### config.mk
export PLATFORM = ihp-sg13g2
export DESIGN_NAME = puf_resp_uart_tx
export DESIGN_NICKNAME = d
export VERILOG_FILES = /design/src/rtl/puf_resp_uart_tx.sv
export SDC_FILE = /design/constraint.sdc
export NUM_CORES = 1
export LEC_CHECK = 0
export ABC_AREA = 1
export BUFFER_PORTS_ARGS = -buffer_cell sg13g2_buf_1
export CORE_MARGIN = 25
export CORE_UTILIZATION = 55
export CTS_BUF_LIST = sg13g2_buf_2
export CTS_CLUSTER_DIAMETER = 200
export DETAILED_ROUTE_END_ITERATION = 6
export PLACE_DENSITY = 0.89
export SETUP_SLACK_MARGIN = 0.15
export SLEW_MARGIN = 20
export SYNTH_ARGS = -nofsm -noshare
export SYNTH_HDL_FRONTEND = slang
export SYNTH_SLANG_ARGS = --single-unit
### constraint.sdc
create_clock -name clk -period 1.7 [get_ports clk]
set_input_delay 0.255 -clock clk [delete_from_list [all_inputs] [get_ports clk]]
set_output_delay 0.255 -clock clk [all_outputs]
set_load 0.005 [all_outputs]
### src/rtl/puf_resp_uart_tx.sv
// PUF response return path: latches each evaluation into a one-entry slot, frames it
// as A5 / chal_id / response / checksum, and sends it out 8N1.
module puf_resp_uart_tx #(
    parameter int CLOCK_FRE = 100000000,
    parameter int BAUD_RATE = 19200,
    parameter int K         = 6
) (
    input  logic         clk,
    input  logic         rst,
    input  logic         resp_ready,
    input  logic         resp_bit,
    input  logic [K-1:0] resp_bit_a,
    input  logic [7:0]   chal_id,
    input  logic         ovf_clr,
    output logic         tx,
    output logic         busy,
    output logic         overflow
);
    localparam int DIV = CLOCK_FRE / BAUD_RATE;
    localparam int CW  = (DIV > 1) ? $clog2(DIV) : 1;
    localparam logic [CW-1:0] DIV_LAST = CW'(DIV - 1);

    typedef enum logic [1:0] {IDLE, START, DATA, STOP} state_t;

    state_t            state, stateNext;
    logic [CW-1:0]     baudCnt, baudCntNext;
    logic [2:0]        bitIdx, bitIdxNext;
    logic [1:0]        bytesLeft, bytesLeftNext;
    logic [7:0]        shiftReg, shiftRegNext;
    logic [2:0][7:0]   restBytes, restBytesNext;
    logic              slotFull, slotFullNext;
    logic [7:0]        slotId, slotIdNext;
    logic              slotBit, slotBitNext;
    logic [K-1:0]      slotA, slotANext;
    logic              txNext, busyNext, overflowNext;
    logic              baudDone, take, drop;
    logic [7:0]        b2, b3;

    always_ff @(posedge clk or posedge rst) begin
        if (rst) begin
            state     <= IDLE;
            baudCnt   <= '0;
            bitIdx    <= '0;
            bytesLeft <= '0;
            shiftReg  <= '0;
            restBytes <= '0;
            slotFull  <= 1'b0;
            slotId    <= '0;
            slotBit   <= 1'b0;
            slotA     <= '0;
            tx        <= 1'b1;
            busy      <= 1'b0;
            overflow  <= 1'b0;
        end else begin
            state     <= stateNext;
            baudCnt   <= baudCntNext;
            bitIdx    <= bitIdxNext;
            bytesLeft <= bytesLeftNext;
            shiftReg  <= shiftRegNext;
            restBytes <= restBytesNext;
            slotFull  <= slotFullNext;
            slotId    <= slotIdNext;
            slotBit   <= slotBitNext;
            slotA     <= slotANext;
            tx        <= txNext;
            busy      <= busyNext;
            overflow  <= overflowNext;
        end
    end

    // Response byte: XOR bit in the MSB, APUF bits right-aligned, zero fill between.
    always_comb begin
        b2        = '0;
        b2[K-1:0] = slotA;
        b2[7]     = slotBit;
        b3        = 8'hA5 ^ slotId ^ b2;
    end

    always_comb begin
        stateNext     = state;
        baudCntNext   = baudCnt;
        bitIdxNext    = bitIdx;
        bytesLeftNext = bytesLeft;
        shiftRegNext  = shiftReg;
        restBytesNext = restBytes;
        slotFullNext  = slotFull;
        slotIdNext    = slotId;
        slotBitNext   = slotBit;
        slotANext     = slotA;
        txNext        = tx;
        overflowNext  = overflow;
        take          = 1'b0;
        drop          = 1'b0;
        baudDone      = (baudCnt == DIV_LAST);

        if (state != IDLE)
            baudCntNext = baudDone ? '0 : baudCnt + 1'b1;

        case (state)
            IDLE: if (slotFull) take = 1'b1;
            START: if (baudDone) begin
                stateNext  = DATA;
                bitIdxNext = '0;
                txNext     = shiftReg[0];
            end
            DATA: if (baudDone) begin
                if (bitIdx == 3'd7) begin
                    stateNext = STOP;
                    txNext    = 1'b1;
                end else begin
                    bitIdxNext   = bitIdx + 3'd1;
                    shiftRegNext = shiftReg >> 1;
                    txNext       = shiftReg[1];
                end
            end
            STOP: if (baudDone) begin
                if (bytesLeft != 2'd0) begin
                    stateNext     = START;
                    txNext        = 1'b0;
                    shiftRegNext  = restBytes[0];
                    restBytesNext = {8'h00, restBytes[2], restBytes[1]};
                    bytesLeftNext = bytesLeft - 2'd1;
                end else if (slotFull) begin
                    take = 1'b1;
                end else begin
                    stateNext = IDLE;
                end
            end
            default: stateNext = IDLE;
        endcase

        if (take) begin
            stateNext     = START;
            txNext        = 1'b0;
            baudCntNext   = '0;
            shiftRegNext  = 8'hA5;
            restBytesNext = {b3, b2, slotId};
            bytesLeftNext = 2'd3;
            slotFullNext  = 1'b0;
        end

        // A slot being emptied this edge can accept the incoming response.
        if (resp_ready) begin
            if (!slotFull || take) begin
                slotFullNext = 1'b1;
                slotIdNext   = chal_id;
                slotBitNext  = resp_bit;
                slotANext    = resp_bit_a;
            end else begin
                drop = 1'b1;
            end
        end

        if (ovf_clr) overflowNext = 1'b0;
        if (drop)    overflowNext = 1'b1;

        busyNext = (stateNext != IDLE) | slotFullNext;
    end
endmodule

# Word-level counts from Yosys, hierarchy flattened
# Index checks and enable logic that the tools add are counted.
[word_totals] regBits=71 latchBits=0 ramBits=0 romBits=0 in_bits=19 elab_cells=100 mem_count=0
[op_classes] add_sub_neg=3 multipliers=0 n_div=0 order_cmp=0 n_eq_ne=13 n_shift=0 n_mux=47 bitwise_logic=3 n_reduce_logical=19
[op_table] cell="2-to-1 mux 24 bit" count=4
[op_table] cell="2-to-1 mux 8 bit" count=5
[op_table] cell="2-to-1 mux 13 bit" count=3
[op_table] cell="2-to-1 mux 2 bit" count=11
[op_table] cell="nonzero test 2 bit" count=9
[op_table] cell="2-to-1 mux 1 bit" count=16
[op_table] cell="one-hot mux 8 bit (2 select lines)" count=1
[op_table] cell="!= test 3 bit, second input constant" count=5
[op_table] cell="adder 13 x 1 -> 13 bit, second input constant" count=1
[op_table] cell="equality test 13 bit, second input constant" count=1
[op_table] cell="AND reduction 5 bit" count=2
[op_table] cell="2-to-1 mux 3 bit" count=3
[op_table] cell="bitwise XOR 8 bit" count=1
[op_table] cell="!= test 2 bit, second input constant" count=3
[op_table] cell="one-hot mux 2 bit (3 select lines)" count=1
[op_table] cell="one-hot mux 3 bit (2 select lines)" count=1
[op_table] cell="equality test 2 bit, second input constant" count=2
[op_table] cell="inverter 4 bit" count=1
[op_table] cell="AND reduction 4 bit" count=1
[op_table] cell="nonzero test 4 bit" count=1
[op_table] cell="adder 3 x 1 -> 3 bit, second input constant" count=1
[op_table] cell="equality test 3 bit, second input constant" count=1
[op_table] cell="one-hot mux 1 bit (3 select lines)" count=1
[op_table] cell="AND reduction 3 bit" count=1
[op_table] cell="9 further kinds" count=9

# Depth between registers and ports, before layout
[logic_depth] depth_word=8 mapped_depth=12

# Worst setup path before layout
# OpenSTA, ideal clock, no wires.
[synth_path] path_type="reg-to-reg" from="register state[1]" to="register restBytes[17] (netlist name)" setup_ns=0.122 arrival_ns=1.009 t_required_ns=1.578 slack_ns=0.569 path_stages_with_launch=10 path_buffers=2 period_less_slack_ns=1.131 path_cell_list="dfrbpq_1 nand2_2 nor2_2 nand3_1 nand2_2 o21ai_1 buf_4 buf_8 nand2_2 nand2_1"
[synth_via] elab_chain_cells=4 word_cells_on_any_way=8
[synth_rtl] item="start: declaration" line_no="25" text="state_t state, stateNext;"
[synth_rtl] item="start signal: assignment" line_no="55" text="state <= stateNext;"
[synth_rtl] item="equality test 2 bit / logical NOT 2 bit (equally long branches)" line_no="99" text="case (state)"
[synth_rtl] item="one-hot mux 1 bit (2 select lines)" line_no="99"
[synth_rtl] item="nonzero test 2 bit (no source line)"
[synth_rtl] item="AND reduction 3 bit (no source line)"
[synth_rtl] item="end signal: assignment" line_no="60" text="restBytes <= restBytesNext;"
[synth_rtl] item="end: declaration" line_no="30" text="logic [2:0][7:0] restBytes, restBytesNext;"
# Parallel ways exist; a longest one is shown, timed or not.
# A chain may end at the register's enable or synchronous reset.

# Final worst setup path
[layout_path] from="register baudCnt[4]" to="register slotA[3]"
[layout_via] elab_chain_cells=5
[layout_rtl] item="start: declaration" line_no="26" text="logic [CW-1:0] baudCnt, baudCntNext;"
[layout_rtl] item="start signal: assignment" line_no="56" text="baudCnt <= baudCntNext;"
[layout_rtl] item="equality test 13 bit" line_no="94" text="baudDone = (baudCnt == DIV_LAST);"
[layout_rtl] item="2-to-1 mux 1 bit" line_no="116" text="STOP: if (baudDone) begin"
[layout_rtl] item="one-hot mux 1 bit (2 select lines)" line_no="99"
[layout_rtl] item="logical OR 1 bit" line_no="144" text="if (!slotFull || take) begin"
[layout_rtl] item="AND reduction 2 bit (no source line)"
[layout_rtl] item="end signal: assignment" line_no="64" text="slotA <= slotANext;"
[layout_rtl] item="end: declaration" line_no="34" text="logic [K-1:0] slotA, slotANext;"
# Every way passes these cells.

==> results_dict.tcl <==
set metrics [dict create \
    routed-via-count 2964 \
    routed-wl-metal3_um 4330 \
    worst_path_max_delay_cell "sg13g2_dfrbpq_1" \
    critPathBufInv 2 \
    crit-reg2reg-launch "baudCnt[4]" \
    share_of_layout_cells_above_drive_strength_1_pct 12.3 \
    start_util_pct 57.3 \
    dp.final_hpwl_um 7740 \
    dr.pass1.iters 4 \
    num_rows 28 \
    first_global_vias 2895 \
    antenna-diode-count 0 \
    post-synth-top-area-fraction_pct 52.6 \
    drc 0 \
    cp-end-kind "flop" \
    violations "max-fanout violations" \
    critical_path.cell_chain "inv_1, nor2_1, nand2_1, nor2b_1, nand2_2, nand2_2, nand2_2, nand2_2, nand2_2, buf_1, o21ai_1" \
    final_std_cell_area_no_fill_um2 7060 \
    post_synthesis_sequential_area_ratio_pct 52.6 \
    critical-path-top-delay-family "simple AND/OR/NAND/NOR gates" \
    power.leakage_uw 0.310 \
    wl_metal4_um 353 \
    timing_max_transition_violations_final 0 \
    grt_pass1_wl_um 16700 \
    htree_levels 4 \
    place.gp.congestion 0.470 \
    r2r-end "slotA[3]" \
    finalNetCount 524 \
    ant_nets 0 \
    dieArea_um2 25500 \
    post_synth_instance_area_um2 6610 \
    worstPathRequired_ns 1.88 \
    groute.usage.overall_pct 5.48 \
    postSynthCellCount 447 \
    timing.setup.tns_ns 0 \
    switching_share_pct 24.9 \
    final-setup-viol-count 0 \
    hold_path_startpoint "resp_bit_a[0]" \
    drt-total-wl_um 10100 \
    power_per_cell_area_nw_per_um2 702 \
    clk_network_pwr_share_pct 11.5 \
    cts.clk_slew.worst_paths_ns 0.06 \
    holdCritPathClass "in2reg" \
    endpoint_with_the_worst_hold_slack "slotA[0]" \
    power.net_switching_uw 1230 \
    yosys_warnings 1 \
    globalRoute.totalOverflow 0 \
    fp.coreArea_um2 11500 \
    clock_skew_ns 0.0145 \
    highest_net_fanout_along_the_worst_path 8 \
    clkLatencyLatePin_ns 0.32 \
    number_of_tap_cells_inserted 0 \
    regToRegSetupSlack_ns 0.30 \
    worst_setup_path_start_kind "flop" \
    slew_headroom_pct 87.1 \
    placement.cell_area_um2 6840 \
    syn-mean-instance-area_um2 14.8 \
    die_y_um 160 \
    worst_pin_slew_ns 0.325 \
    power.share.sequential_pct 67.0 \
    routedWlPerCell_um 19.7 \
    ir_drop_mv 5.85 \
    tritoncts "done" \
    rsz0062_at_grt "true" \
    wl_metal2_um 5410 \
    worst-r2r-cell-count 11 \
    synth.ff_latch_count 71 \
    synth.net_count 466 \
    criticalPathCategory "reg2reg" \
    design.portCount 22 \
    timing.final.hold_violations 0 \
    crit_arrival_ns 1.58 \
    final.min_clock_period_ns 1.40 \
    maxCapViolations 0 \
    largest_net_degree_at_the_start_of_global_routing 17 \
    synthDominantAreaCellType "sg13g2_dfrbpq_1" \
    crit_top_cell "sg13g2_nand2_2" \
    cts-buffers-inserted 17 \
    area_overhead_of_the_layout_relative_to_synthesis_pct 6.86 \
    synth.distinct_cells 29 \
    ys_top_cells_by_area "sg13g2_dfrbpq_1, sg13g2_nand2_1, sg13g2_o21ai_1" \
    finalCoreUtilization_pct 61.2 \
    period_share_pct 82.5 \
    via_per_inst 5.79 \
    clock_tree.buffer_depth 2 \
    port-buffer-count 21 \
    fmax_mhz 713 \
    dieWidth_um 160 \
    run_status "finished, violations left" \
    max_stage_delay_ns 0.21 \
    internal_power_uw 3720 \
    min_path_cells 3 \
    comb_power_share_pct 21.6 \
    clock_sinks 71 \
    drv_fanout 1 \
    cts-root-buf "sg13g2_buf_2" \
    detail_route.iter0.violations 206 \
    antenna_found_initial 0 \
]
repair_timing:
action                                  CTS  global route
endpoints found under the hold margin     0             0
endpoints found under the setup margin    0            21
hold buffers                              0             0
setup buffers                             0             1
gates resized for setup                   0             6
per-stage QoR:
step | instances | hold WS [ns] | power, µW | setup WS [ns]
CTS | 511 | 0.0916 | 4970 | 0.155
detailed placement | 485 | 0.280 | 4410 | 0.184
global route | 512 | 0.0727 | 5230 | 0.144
global placement | 485 | 0.276 | 4330 | 0.278
floorplan | 447 | 0.264 | 4150 | 0.569
finish | 512 | 0.108 | 4950 | 0.297
synthesized netlist by cell type (all sizes together):
| master | count |
|---|---|
| nand2 | 139 |
| dfrbpq | 71 |
| inv | 58 |
| o21ai | 50 |
| nor2 | 32 |
| a21oi | 17 |
| nor3 | 16 |
| nand3 | 15 |
| buf | 14 |
| nand2b | 8 |
| nor2b | 5 |
| xnor2 | 5 |
| nand4 | 4 |
| a22oi | 3 |
| and3 | 3 |
| a21o | 2 |
| a221oi | 2 |
| and2 | 1 |
| nand3b | 1 |
| or2 | 1 |
worst max-delay path by stage:
stage | startpoint | end | slack (ns) | depth (start not counted)
3_3_place_gp | state[1] | restBytes[13] | 0.28 | 9
3_5_place_dp | state[1] | restBytes[13] | 0.18 | 9
5_1_grt | baudCnt[4] | slotA[3] | 0.14 | 11
2_1_floorplan | state[1] | restBytes[17] | 0.57 | 9
4_1_cts | state[1] | restBytes[12] | 0.15 | 9
6_report | baudCnt[4] | slotA[3] | 0.30 | 11
cells in the final DEF (no fill, tap or decap):
cell	instances
sg13g2_a21o_1	2
sg13g2_inv_4	1
sg13g2_nand3b_1	1
sg13g2_nor2_1	25
sg13g2_a221oi_1	2
sg13g2_nand2b_1	8
sg13g2_inv_1	64
sg13g2_nor2_2	7
sg13g2_buf_1	44
sg13g2_inv_2	2
sg13g2_and3_1	3
sg13g2_or2_1	1
sg13g2_nand2_2	23
sg13g2_buf_2	26
sg13g2_a21oi_1	15
sg13g2_nand4_1	4
sg13g2_dfrbpq_1	71
sg13g2_a21oi_2	2
sg13g2_nand2_1	116
sg13g2_nor3_1	14
sg13g2_xnor2_1	5
sg13g2_and2_1	1
sg13g2_o21ai_1	50
sg13g2_nor2b_1	5
sg13g2_nand3_1	15
sg13g2_a22oi_1	3
sg13g2_nor3_2	2
power groups by stage:
stage / clock network, µW / logic, µW / registers, µW
final: 569 / 1070 / 3320
after global routing: 642 / 1210 / 3370
after CTS: 586 / 1060 / 3320
after detailed placement: 0 / 1050 / 3360
after global placement: 0 / 989 / 3340
after floorplan: 0 / 864 / 3290
logic make-up after synthesis:
family / count (synthesis) / synth area share, %
and+or+nand+nor: 225 / 28.4
buffers and inverters: 72 / 7.28
DFF: 71 / 52.6
xor gates and xnor gates: 5 / 1.10
AOI/OAI and AO/OA: 74 / 10.6
sequential cells by signal, indices dropped and copies added (netlist names):
name / flops
restBytes: 24
slotFull: 1
bitIdx: 3
tx: 1
state: 2
bytesLeft: 2
slotA: 6
overflow: 1
busy: 1
slotBit: 1
baudCnt: 13
shiftReg: 8
slotId: 8
final cells by class:
class                      instances  area [µm²]
multi-input combinational        304        2650
inverter                          58         325
clock inverter                     9        49.0
sequential                        71        3480
clock buffer                      17         154
fill                             611        4470
timing repair buffer              53         401
per-layer routing:
metal | global-route usage, % | vias up | part of all wire, %
Metal1 | - | 1593 | -
Metal2 | 13.7 | 1293 | 54
Metal3 | 8.65 | 78 | 43
Metal4 | 0.0871 | 0 | 3.5
Metal5 | 0 | - | 0
worst min-delay path, cell delays in order:
cell,delay (ns)
sg13g2_buf_1,0.05
sg13g2_inv_1,0.03
sg13g2_o21ai_1,0.06
Power figures use the tool's default switching activity.
